### src/rtl/gcn_mm_pkg.sv
// Shared types and constants for the GCN matmul scheduler and its arbiter.
package gcn_mm_pkg;

    localparam int ELEM_W = 8;
    localparam int MAT_W  = 4 * ELEM_W;

    // MSB-first packing: {m00, m01, m10, m11}
    typedef logic [3:0][ELEM_W-1:0] mat2x2_t;

    typedef enum logic [1:0] {
        IDLE,
        ISSUE,
        WAIT,
        RESP
    } sched_state_t;

endpackage

### src/rtl/gcn_rr_arb.sv
// Combinational round-robin pick: first valid requester above last_grant, wrapping.
module gcn_rr_arb #(
    parameter int NREQ  = 2,
    parameter int IDX_W = (NREQ > 1) ? $clog2(NREQ) : 1
) (
    input  logic [NREQ-1:0]  valid,
    input  logic [IDX_W-1:0] last_grant,
    output logic [NREQ-1:0]  grant,
    output logic [IDX_W-1:0] grant_idx,
    output logic             any
);

    logic [IDX_W-1:0] cand;

    always_comb begin
        grant     = '0;
        grant_idx = '0;
        any       = 1'b0;
        cand      = '0;
        for (int k = 1; k <= NREQ; k++) begin
            cand = IDX_W'((int'(last_grant) + k) % NREQ);
            if (!any && valid[cand]) begin
                any             = 1'b1;
                grant_idx       = cand;
                grant[cand]     = 1'b1;
            end
        end
    end

endmodule

### src/rtl/gcn_mm_sched.sv
// Shares one 2x2 int8 matmul engine between NREQ requesters: round-robin accept,
// single-cycle start, watchdog-guarded wait, and result return to the owner.
module gcn_mm_sched
    import gcn_mm_pkg::*;
#(
    parameter int NREQ    = 2,
    parameter int TIMEOUT = 64,
    parameter int CNT_W   = 8
) (
    input  logic                  clk,
    input  logic                  rst_n,
    input  logic [NREQ-1:0]       req_valid,
    output logic [NREQ-1:0]       req_ready,
    input  logic [MAT_W*NREQ-1:0] req_a,
    input  logic [MAT_W*NREQ-1:0] req_b,
    output logic [NREQ-1:0]       rsp_valid,
    input  logic [NREQ-1:0]       rsp_ready,
    output logic [MAT_W-1:0]      rsp_data,
    output logic                  rsp_err,
    output logic                  eng_start,
    output logic [MAT_W-1:0]      eng_a,
    output logic [MAT_W-1:0]      eng_b,
    input  logic                  eng_done,
    input  logic [MAT_W-1:0]      eng_res,
    output logic                  busy,
    output logic                  stray_done,
    output logic [CNT_W-1:0]      jobs_done
);

    localparam int IDX_W = (NREQ > 1) ? $clog2(NREQ) : 1;
    localparam int WD_W  = (TIMEOUT > 2) ? $clog2(TIMEOUT) : 1;

    sched_state_t     state, state_nxt;
    logic [IDX_W-1:0] last_grant, owner, grant_idx;
    logic [NREQ-1:0]  grant;
    logic             any;
    mat2x2_t          a_sel [NREQ];
    mat2x2_t          b_sel [NREQ];
    mat2x2_t          op_a, op_b, res;
    logic             err;
    logic [WD_W-1:0]  wdog;
    logic [CNT_W-1:0] jobs;
    logic             stray;
    logic             timeout_hit;

    for (genvar r = 0; r < NREQ; r++) begin : g_unpack
        assign a_sel[r] = req_a[MAT_W*r +: MAT_W];
        assign b_sel[r] = req_b[MAT_W*r +: MAT_W];
    end

    gcn_rr_arb #(
        .NREQ  (NREQ),
        .IDX_W (IDX_W)
    ) u_arb (
        .valid      (req_valid),
        .last_grant (last_grant),
        .grant      (grant),
        .grant_idx  (grant_idx),
        .any        (any)
    );

    // Counter reaches TIMEOUT-1 on this edge; a coincident eng_done takes priority.
    assign timeout_hit = (state == WAIT) && (wdog == WD_W'(TIMEOUT - 2));

    always_ff @(posedge clk or negedge rst_n) begin
        if (!rst_n) begin
            state <= IDLE;
        end else begin
            state <= state_nxt;
        end
    end

    always_comb begin
        state_nxt = state;
        req_ready = '0;
        rsp_valid = '0;
        eng_start = 1'b0;
        busy      = (state != IDLE);
        case (state)
            IDLE: begin
                req_ready = grant;
                if (any) state_nxt = ISSUE;
            end
            ISSUE: begin
                eng_start = 1'b1;
                state_nxt = WAIT;
            end
            WAIT: begin
                if (eng_done || timeout_hit) state_nxt = RESP;
            end
            RESP: begin
                rsp_valid = NREQ'(1) << owner;
                if (rsp_ready[owner]) state_nxt = IDLE;
            end
            default: state_nxt = IDLE;
        endcase
    end

    always_ff @(posedge clk or negedge rst_n) begin
        if (!rst_n) begin
            last_grant <= IDX_W'(NREQ - 1);
            owner      <= '0;
            op_a       <= '0;
            op_b       <= '0;
            res        <= '0;
            err        <= 1'b0;
            wdog       <= '0;
            jobs       <= '0;
            stray      <= 1'b0;
        end else begin
            if (state == IDLE && any) begin
                owner <= grant_idx;
                op_a  <= a_sel[grant_idx];
                op_b  <= b_sel[grant_idx];
            end
            if (state == ISSUE) begin
                wdog <= '0;
            end else if (state == WAIT) begin
                wdog <= wdog + 1'b1;
            end
            if (state == WAIT) begin
                if (eng_done) begin
                    res <= eng_res;
                    err <= 1'b0;
                end else if (timeout_hit) begin
                    res <= '0;
                    err <= 1'b1;
                end
            end
            if (state == RESP && rsp_ready[owner]) begin
                last_grant <= owner;
                jobs       <= jobs + 1'b1;
            end
            if (eng_done && state != WAIT) stray <= 1'b1;
        end
    end

    assign eng_a      = op_a;
    assign eng_b      = op_b;
    assign rsp_data   = res;
    assign rsp_err    = err;
    assign jobs_done  = jobs;
    assign stray_done = stray;

endmodule

### config.mk
export PLATFORM = ihp-sg13g2
export DESIGN_NAME = gcn_mm_sched
export DESIGN_NICKNAME = d
export VERILOG_FILES = /design/src/rtl/gcn_mm_pkg.sv /design/src/rtl/gcn_rr_arb.sv /design/src/rtl/gcn_mm_sched.sv
export SDC_FILE = /design/constraint.sdc
export NUM_CORES = 1
export LEC_CHECK = 0
export BUFFER_PORTS_ARGS = -buffer_cell sg13g2_buf_2
export CAP_MARGIN = 0
export CORE_MARGIN = 25
export CORE_UTILIZATION = 25
export DETAILED_ROUTE_END_ITERATION = 12
export GPL_ROUTABILITY_DRIVEN = 0
export SETUP_SLACK_MARGIN = 0.1
export SYNTH_ARGS = -nofsm -noshare
export SYNTH_HDL_FRONTEND = slang
export SYNTH_SLANG_ARGS = --single-unit
### constraint.sdc
create_clock -name clk -period 1.14 [get_ports clk]
set_input_delay 0.171 -clock clk [delete_from_list [all_inputs] [get_ports clk]]
set_output_delay 0.171 -clock clk [all_outputs]
set_load 0.01 [all_outputs]
### After elaboration in Yosys (flattened, before gate mapping)

Index checks and enable logic that the tools add are counted.

* latch bits: 0
* bits in read-only memories: 0
* register bits: 116
* logic and storage cells: 90
* memories: 0
* RAM bits: 0

* reductions and logical operators: 15
* equal/unequal tests: 8
* div/mod/pow operators: 0
* bitwise gates (word level): 2
* shift-type cells: 1
* multiply operators: 0
* multiplexer cells: 35
* $lt $le $gt $ge: 6
* add/sub/neg operators: 4

Operators by type and width (count)
* 32-bit two-way mux: 8
* 1-bit two-way mux: 15
* 2-bit two-way mux: 7
* 6-bit two-way mux: 2
* 8-bit by 1-bit adder with 8-bit output (second input constant): 1
* 2-bit != test (second input constant): 4
* 2-bit case mux with 4 select lines: 1
* 1-bit logical AND: 7
* 6-bit by 1-bit adder with 6-bit output (second input constant): 1
* 6-bit equality test (second input constant): 1
* 1-bit by 2-bit less-than comparator with 1-bit output (second input constant): 3
* 2-bit nonzero test: 3
* 2-bit equality test (second input constant): 2
* 3-bit AND reduction: 1
* 1-bit adder (second input constant): 2
* 1-bit demux with 1-bit select: 2
* 2-bit by 1-bit equality test with 1-bit output (second input constant): 1
* 1-bit >= comparator (second input constant): 2
* 2-bit >= comparator (second input constant): 1
* 2-bit logical NOT: 1
* 1-bit inverter with 2-bit output: 1
* 2-bit OR: 1
* 2-bit AND reduction: 1
* 1-bit by 1-bit left shift with 2-bit output (first input constant): 1
* other kinds (2): 2

### Logic depth before layout (Yosys ltp)

Gate-level depths: netlist of run 1.

* word-level depth: 11
* depth in mapped cells: 7

### Cells and area by module

A second synthesis of run 1 with hierarchy kept.

* cells, all modules: 461
* area total of the unflattened synthesis: 10293.1 sq um

By module, submodules not included
* gcn_mm_sched: area each 10244.1 sq um, seq. area each 5682.7 sq um, cells each 455, times used 1
* gcn_rr_arb: area each 49.0 sq um, seq. area each 0.0 sq um, cells each 6, times used 1

### Worst setup path before layout of run 1

Ideal clock, no wire load.

* path type: reg-to-reg
* start point: reg wdog[2]
* end point: reg res, in the netlist rsp_data[16]
* buffers on the path: 3
* setup slack: 0.188 ns
* data arrival time: 0.833 ns
* data required time: 1.021 ns
* cell stages (with the launch flop): 8
* cells stage by stage: dfrbpq_1 > buf_8 > nand3_1 > nor3_2 > o21ai_1 > buf_4 > buf_8 > a21o_1

* longest elaborated chain between the ends: 4

Ends and longest elaborated chain
* from (decl): line gcn_mm_sched.sv:41 `logic [WD_W-1:0] wdog;`
* from (signal assigned): line gcn_mm_sched.sv:119 `wdog <= wdog + 1'b1;`
* 6-bit equality test: line gcn_mm_sched.sv:63 `assign timeout_hit = (state == WAIT) && (wdog == WD_W'(TIMEOUT - 2));`
* 1-bit logical AND: line gcn_mm_sched.sv:63
* 2-bit nonzero test (no line)
* 2-bit AND reduction (no line)
* to (signal assigned): line gcn_mm_sched.sv:123 `res <= eng_res;`
* to (decl): line gcn_mm_sched.sv:39 `mat2x2_t op_a, op_b, res;`

Every way passes these cells.
A chain may end at the register's enable or synchronous reset.

### Final worst setup path of run 1

* start point: reg last_grant
* end point: reg op_a, in the netlist eng_a[9]

* longest elaborated chain between the ends: 11

Ends and longest elaborated chain
* from (decl): line gcn_mm_sched.sv:34 `logic [IDX_W-1:0] last_grant, owner, grant_idx;`
* from (signal assigned): line gcn_mm_sched.sv:101 `last_grant <= IDX_W'(NREQ - 1);`
* from (signal assigned): line gcn_mm_sched.sv:131 `last_grant <= owner;`
* 1-bit adder: line gcn_rr_arb.sv:21 `cand = IDX_W'((int'(last_grant) + k) % NREQ);`
* 1-bit two-way mux (not written as such) (2 in a row): line gcn_rr_arb.sv:22 `if (!any && valid[cand]) begin`
* 1-bit two-way mux: line gcn_rr_arb.sv:22
* 1-bit logical NOT: line gcn_rr_arb.sv:22
* 1-bit logical AND: line gcn_rr_arb.sv:22
* 1-bit two-way mux: line gcn_rr_arb.sv:22
* 1-bit inverter with 2-bit output (not written as such): line gcn_mm_sched.sv:113 `op_a <= a_sel[grant_idx];`
* 32-bit two-way mux (not written as such) (3 in a row): line gcn_mm_sched.sv:113
* to (signal assigned): line gcn_mm_sched.sv:113
* to (decl): line gcn_mm_sched.sv:39

Several ways; a longest one is shown, not always the timed one. The select of a mux whose other input is x is not followed.

==> impl_metrics.ini, run 1 <==
[run_status]
run_status = finished with violations
violations = fanout limit, setup timing

[floorplan]
rows = 52
tap_cells = 0
io_pins = 279
coreArea_um2 = 39300
dieHeight_um = 251
start_util_pct = 25.6
die-area_um2 = 62900
die-width_um = 251

[cells_and_area]
final_cells = 847
drive_above_1_share_pct = 48.2
final_util_pct = 40.0
final_nets = 1004
area_growth_pct = 56.2
multi_input_area_um2 = 3840
fillCellCount = 2357
n_antenna_cell = 0
register_area_um2 = 5690
finish.instance_area_um2 = 15800

[clocking]
cts-buffers-inserted = 49
root_buffer = buf_8
htreeDepth = 5
cts.clk_slew.worst_paths_ns = 0.02
cts_tree = done
clockBufferDepth = 3
clk_latency_ns = 0.37
cts.sinks = 116

[drt]
via_count = 4577
drt-vias-per-instance = 5.40
totalWireLength_um = 29600
wl_metal4_um = 476
drt_iter0_markers = 172
firstDrtPassIters = 4
metal3_length_um = 12700
wl_per_cell_um = 35.0
drcViolationCount = 0
ant_nets = 0
wirelength_metal2_um = 16400

[timing]
slew_violations = 0
finClkSkew_ns = 0.00725
fmax_mhz = 863
rsz0062_at_grt = yes
worstMarginPinSlew_ns = 0.197
maxSlewHeadroom_pct = 92.1
fin_crit_ns = 1.16
finalCritPeriodShare_pct = 102
hold_violations = 0
drv_fanout = 1
setup_viol = 12
finalWorstSetupSlack_ns = -0.0184

[worst_setup_path]
r2r_start = last_grant
arrival_ns = 1.41
critPathMaxFanout = 7
r2r_end = eng_a[9]
cp-start-kind = flip-flop
reg2reg_slack_ns = -0.02
crit_type = reg2reg
worstSetupEndpointType = flip-flop
required_ns = 1.39
r2r_cells = 8

[yosys]
synth_top_area_share_pct = 56.3
synthFlopType = dfrbpq_1
netlist_area_um2 = 10100
ys_ff_latch = 116
yosys-top-cells-area = dfrbpq_1 56%, mux2_1 23%, a21o_1 4.5%, buf_8 4.4%, and2_1 3.3%
synth_cell_type_count = 27
synth_most_common_cell = mux2_1
yosysWarnings = 1
syn_inst = 423
synth_top_cell_by_area = dfrbpq_1
yosysSeqAreaShare_pct = 56.3
synth.net_count = 590
postSynthAreaPerCell_um2 = 23.8
yosys-top-cells-count = 129 x mux2_1, 116 x dfrbpq_1, 37 x and2_1

[global_routing]
grt_pass1_vias = 4958
antenna_found_initial = 0
grt_max_degree = 17
grt.total_usage_pct = 5.94
grt_pass1_wl_um = 40300
overflow = 0

[place]
numPortBuffers = 278
placed_area_um2 = 12900
dpl.hpwl_um = 23800
dp.cells = 741

[power]
irDropWorstVdd_mv = 15.5
p_per_area_nw_per_um2 = 1310
p_leak_uw = 1.64

[run]
drv_cap = 0

[hold_path]
hold_start = eng_res[21]
hold_depth = 3
holdCritPathClass = in2reg
holdPathEnd = rsp_data[21]
==> worst max path at each step <==
| stage | start | endpoint | slack (ns) | depth (start not counted) |
|---|---|---|---|---|
| 2_1_floorplan | wdog[2] | rsp_data[16] | 0.19 | 7 |
| 3_3_place_gp | req_valid[0] | eng_b[21] | 0.02 | 7 |
| 3_5_place_dp | wdog[4] | rsp_data[3] | 0.01 | 6 |
| 4_1_cts | state[0] | req_ready[0] | -0.02 | 5 |
| 5_1_grt | state[0] | req_ready[1] | -0.08 | 5 |
| 6_report | last_grant | eng_a[9] | -0.02 | 8 |
==> placed cells by master, fill, tap and decap left out, types with 12 or more instances in the layout <==
| cell type | n |
|---|---|
| mux2_1 | 129 |
| a21o_1 | 36 |
| dfrbpq_1 | 112 |
| and2_1 | 36 |
| buf_1 | 38 |
| buf_2 | 294 |
| o21ai_1 | 12 |
| inv_1 | 15 |
| buf_8 | 58 |
| buf_16 | 33 |
==> stage by stage <==
step | TNS [ns] | hold slack [ns] | total power, uW | setup slack (ns)
after floorplan | 0 | 0.268 | 11600 | 0.188
after global placement | 0 | 0.274 | 14000 | 0.0215
after CTS | -0.0617 | 0.000421 | 20300 | -0.0165
after detailed placement | 0 | 0.274 | 14100 | 0.0124
after global routing | -1.08 | 0.000257 | 21600 | -0.0785
final | -0.0937 | 0.0293 | 20700 | -0.0184
==> worst max-delay path: stages (launching register included) <==
cell and delay, ns:
dfrbpq_1 0.17, o21ai_1 0.15, buf_8 0.12, buf_8 0.07, buf_16 0.08, buf_16 0.08, buf_1 0.08, mux2_1 0.17
mux2_1 0.12
==> power breakdown <==
part	switching [uW]	total, uW	internal (uW)
Clock	1700	5880	4180
Sequential	636	8750	8110
Combinational	2460	6050	3580
==> kinds of logic after synthesis <==
| logic type | count (synthesis) | share of synthesized area [%] |
|---|---|---|
| flip-flops | 116 | 56.3 |
| multiplexers | 129 | 23.2 |
| AO/OA/AOI/OAI | 53 | 6.06 |
| buffers and inverters | 35 | 5.81 |
| AND/OR/NAND/NOR | 82 | 7.43 |
| XOR/XNOR | 8 | 1.15 |
==> cell type report <==
type / instances / area share (%)
Clock buffer: 49 / 9.55
Clock inverter: 12 / 0.415
Inverter: 4 / 0.219
Multi-Input combinational cell: 272 / 24.4
Sequential cell: 116 / 36.1
Timing Repair Buffer: 394 / 29.3
==> sequential cells by signal, indices dropped and copies added (netlist names) <==
signal      flops
wdog            6
eng_a          32
state           2
last_grant      1
stray_done      1
jobs_done       8
rsp_err         1
eng_b          32
rsp_data       32
owner           1
==> metal layers <==
layer	share of wire [%]	GRT usage, %	vias to the layer above
Metal3	43	9.33	41
Metal4	1.6	0	0
Metal2	56	15.0	2109
Metal5	0	0	-
Metal1	-	-	2427
==> what timing repair did <==
item,CTS,global route
hold endpoints to repair,11,0
setup buffers,16,18
hold buffers,11,0
gates resized for setup,36,59
setup endpoints to repair,50,103
pin swaps,7,10
Power figures use the tool's default switching activity.
==> run 2, diff against run 1 <==
- PLACE_DENSITY: not set -> 0.5
- clock period: 1.14 -> 1.1 ns (I/O delays scaled with it)
==> run 2 against run 1 <==
Compared with the run above:
- clock power up 3%
- flip-flop and latch count unchanged
- die area unchanged
- non-clock buffer count up 18
- cell count up 2.1%
- clock skew down 0.0027 ns
- power up 5.5%
- critical path depth down 3
- the run still ends with fanout limit, setup timing unresolved
- global-route usage up 0.11 points
- sequential power up 3.5%
- via count up 1.1%
==> impl_metrics.ini, run 2 (same netlist as run 1, synthesis figures left out) <==
[timing]
drv_fanout = 1
hold_violations = 0
worstMarginPinSlew_ns = 0.226
finalCritPeriodShare_pct = 103
rsz0062_at_grt = yes
fmax_mhz = 885
finClkSkew_ns = 0.00450
fin_crit_ns = 1.13
finalWorstSetupSlack_ns = -0.0303
slew_violations = 0
maxSlewHeadroom_pct = 91.0
setup_viol = 3

[clocking]
root_buffer = buf_8
clockBufferDepth = 3
cts-buffers-inserted = 49
cts.clk_slew.worst_paths_ns = 0.02
htreeDepth = 5
cts.sinks = 116
cts_tree = done
clk_latency_ns = 0.37

[power]
p_leak_uw = 1.61
clkPwrFrac_pct = 27.7
p_per_area_nw_per_um2 = 1350
internal-power_uw = 16900
p_total_uw = 21800
power.switching_uw = 4950
irDropWorstVdd_mv = 15.6
comb_power_share_pct = 30.8
p_seq_share_pct = 41.5
swShare_pct = 22.7

[cells_and_area]
finish.instance_area_um2 = 16100
final_cell_mix = 297 x buf_2, 129 x mux2_1, 113 x dfrbpq_1
drive_above_1_share_pct = 48.1
layout_commonest_cell = buf_2
final_cells = 865
final_nets = 1022
n_antenna_cell = 0
area_growth_pct = 60.0

[drt]
wl_per_cell_um = 34.7
drcViolationCount = 0
via_count = 4629
totalWireLength_um = 30000
ant_nets = 0
firstDrtPassIters = 4
drt-vias-per-instance = 5.35
drt_iter0_markers = 180

[worst_setup_path]
arrival_ns = 0.97
critPathMaxFanout = 3
required_ns = 0.94
cp-start-kind = flip-flop
worstSetupEndpointType = output pin
crit_type = reg2out

[hold_path]
holdCritPathClass = in2reg

[place]
placed_area_um2 = 13000
pre_cts_ws_ns = -0.128
dpl.hpwl_um = 24100
numPortBuffers = 278
dp.cells = 752

[floorplan]
rows = 52
die-area_um2 = 62900
tap_cells = 0
die-width_um = 251
start_util_pct = 25.6
io_pins = 279
coreArea_um2 = 39300
dieHeight_um = 251

[run_status]
run_status = finished with violations
violations = fanout limit, setup timing

[global_routing]
overflow = 0
grt_pass1_vias = 5066
grt_pass1_wl_um = 41000
antenna_found_initial = 0
grt.total_usage_pct = 6.05
grt_max_degree = 17

[run]
drv_cap = 0
-- run 2: cell count changes in the layout (fill, tap and decap cells not counted), sizes merged --
cell         before  now
dlygate4sd3      11   15
buf             432  446
-- run 2: stage by stage --
step	TNS [ns]	utilization, %	hold WS, ns
final	-0.0407	41.0	0.0245
after global routing	-2.93	41.0	0.00155
after CTS	-0.166	39.4	0.000933
after detailed placement	-4.48	33.0	0.272
after global placement	-3.28	33.0	0.273
after floorplan	0	-	0.262
-- run 2: layout make-up --
cell class	instances	area, um2
inverters	4	23.6
flip-flops and latches	116	5690
clock buffers	49	1500
repair buffers	412	5010
clock inverters	12	65.3
multi-input cells	272	3850
fillers	2368	23200
-- run 2: routing by layer --
layer | share of wire [%] | wire (um) | global-route usage [%]
Metal4 | 0.36 | 109 | 0
Metal3 | 43 | 12800 | 9.37
Metal5 | 0 | 0 | 0
Metal2 | 57 | 17100 | 15.5
-- run 2: final timing paths --
| path | to | from | cells past startpoint | slack, ns |
|---|---|---|---|---|
| setup / recovery | req_ready[0] | state[1] | 5 | -0.03 |
| max in group asynchronous | eng_a[31] | rst_n | 3 | 0.63 |
| setup reg to reg | eng_b[4] | state[1] | 8 | 0.01 |
| hold / removal | rsp_data[22] | eng_res[22] | 3 | 0.02 |
| min in group asynchronous | rsp_data[2] | rst_n | 1 | 0.09 |
| hold reg to reg | stray_done | stray_done | 1 | 0.28 |
-- run 2: worst max-delay path: stages, from the launching register on --
cell	delay (ns)
dfrbpq_2	0.19
nor2_2	0.09
inv_2	0.05
buf_2	0.08
nor3_2	0.07
buf_2	0.12
-- run 2: power groups by stage --
stage	registers [uW]	clock network, uW	logic [uW]
after floorplan	9350	0	2690
after global placement	9100	0	5540
after detailed placement	9100	0	5550
after CTS	9090	6130	6250
after global routing	9240	6380	7210
final	9060	6040	6720
-- run 2: timing repair --
action,4_1_cts,5_1_grt
pin swaps,36,4
gates cloned,0,0
hold buffers,11,4
setup endpoints to repair,105,109
setup buffers,23,14
gates resized for setup,63,39
hold endpoints to repair,11,4
==> run 3, diff against run 2 <==
- CELL_PAD_IN_SITES_DETAIL_PLACEMENT: not set -> 1
- CELL_PAD_IN_SITES_GLOBAL_PLACEMENT: not set -> 1
- PLACE_DENSITY: 0.5 -> 0.59
==> run 3 against run 2 <==
Compared with the run above:
- the run ends with fanout limit unresolved
- critical path type unchanged
- largest power group unchanged
- cell area fell by 2.0%
- global-route usage increased by 0.38 points
- non-clock buffer count shrank 18
==> impl_metrics.ini, run 3 (same netlist as run 1, synthesis figures left out) <==
[run_status]
run_status = finished with violations
violations = fanout limit

[worst_setup_path]
required_ns = 0.94
cp_common_cell = buf_8
crit_type = reg2out
path_cells = o21ai_1, buf_8, nor2_2, buf_8
critPathMaxFanout = 2
critPathMaxStageDelay_ns = 0.17
slowest_stage = dfrbpq_1
worstSetupEndpointType = output pin
cp-start-kind = flip-flop
arrival_ns = 0.93
crit_family = buffers and inverters
critical_path_buf_inv_count = 2

[timing]
finClkSkew_ns = 0.0110
tns_ns = 0
maxSlewHeadroom_pct = 91.1
fin_crit_ns = 1.10
hold_violations = 0
drv_fanout = 1
slew_violations = 0
setup_viol = 0
rsz0062_at_grt = yes
worstMarginPinSlew_ns = 0.223
finalCritPeriodShare_pct = 99.9
fmax_mhz = 910

[hold_path]
holdCritPathClass = in2reg

[power]
p_per_area_nw_per_um2 = 1380
p_leak_uw = 1.56
irDropWorstVdd_mv = 14.0

[drt]
wl_per_cell_um = 37.4
ant_nets = 0
via_count = 4703
drcViolationCount = 0
drt_iter0_markers = 206
firstDrtPassIters = 4
totalWireLength_um = 31600
drt-vias-per-instance = 5.55
wirelength_metal2_um = 18000
metal3_length_um = 13200
wl_metal4_um = 472

[global_routing]
grt_pass1_wl_um = 44100
antenna_found_initial = 0
grt_max_degree = 17
grt_pass1_vias = 5238
grt.total_usage_pct = 6.43
overflow = 0

[cells_and_area]
final_nets = 1004
final_cells = 847
finish.instance_area_um2 = 15800
n_antenna_cell = 0
drive_above_1_share_pct = 49.1
layout_commonest_cell = buf_2
final_cell_mix = 296 x buf_2, 129 x mux2_1, 112 x dfrbpq_1
final_util_pct = 40.2
area_growth_pct = 56.9

[floorplan]
coreArea_um2 = 39300
die-area_um2 = 62900
tap_cells = 0
start_util_pct = 25.6
io_pins = 279
die-width_um = 251
rows = 52
dieHeight_um = 251

[place]
dp.cells = 745
dpl.hpwl_um = 25600
placed_area_um2 = 12900
numPortBuffers = 278

[run]
drv_cap = 0

[clocking]
cts.clk_slew.worst_paths_ns = 0.02
cts_tree = done
clk_latency_ns = 0.37
cts.sinks = 116
clockBufferDepth = 3
htreeDepth = 5
root_buffer = buf_8
cts-buffers-inserted = 49
[run 3: per-layer routing]
layer / vias up / share of wire [%] / global-route usage [%]
Metal5: - / 0 / 0
Metal4: 0 / 1.5 / 0
Metal3: 41 / 42 / 9.64
Metal2: 2249 / 57 / 16.8
Metal1: 2413 / - / -
[run 3: worst min-delay path: cells and delay by family]
family / cells / cell delay, ns
buf+inv: 1 / 0.06
compound gates: 1 / 0.07
simple gates: 1 / 0.07
[run 3: area by class of cell]
cell class              instances  area, um2
clock inverters                12       65.3
clock buffers                  49       1500
fillers                      2593      23500
inverters                       4       36.3
flip-flops and latches        116       5690
repair buffers                394       4670
multi-input cells             272       3860
[run 3: worst paths after layout]
kind,from,end,slack [ns],cells after the start
min in group asynchronous,rst_n,rsp_data[4],0.10,1
min reg2reg,jobs_done[7],jobs_done[7],0.28,1
min,eng_res[23],rsp_data[23],0.03,3
max in group asynchronous,rst_n,eng_b[29],0.67,3
max reg2reg,last_grant,eng_b[4],0.001,7
max,last_grant,req_ready[1],0.001,4
[run 3: per-stage QoR]
step	hold slack [ns]	setup WS, ns	power (uW)
after global routing	0.00230	-0.0769	22900
after detailed placement	0.275	-0.104	14700
after global placement	0.275	-0.0583	14600
after floorplan	0.262	0.148	12000
final	0.0287	0.00125	21900
after CTS	0.00113	-0.0371	21500
[run 3: power by group]
part	switching [uW]	internal, uW	total (uW)
Combinational	2700	4000	6700
Clock	1730	4330	6070
Sequential	687	8410	9100
Total	5120	16700	21900
[run 3: what timing repair did]
action,4_1_cts,5_1_grt
pin swaps,12,41
hold endpoints to repair,2,2
gates resized for setup,58,49
setup buffers,18,19
hold buffers,2,2
endpoints found under the setup margin,96,112
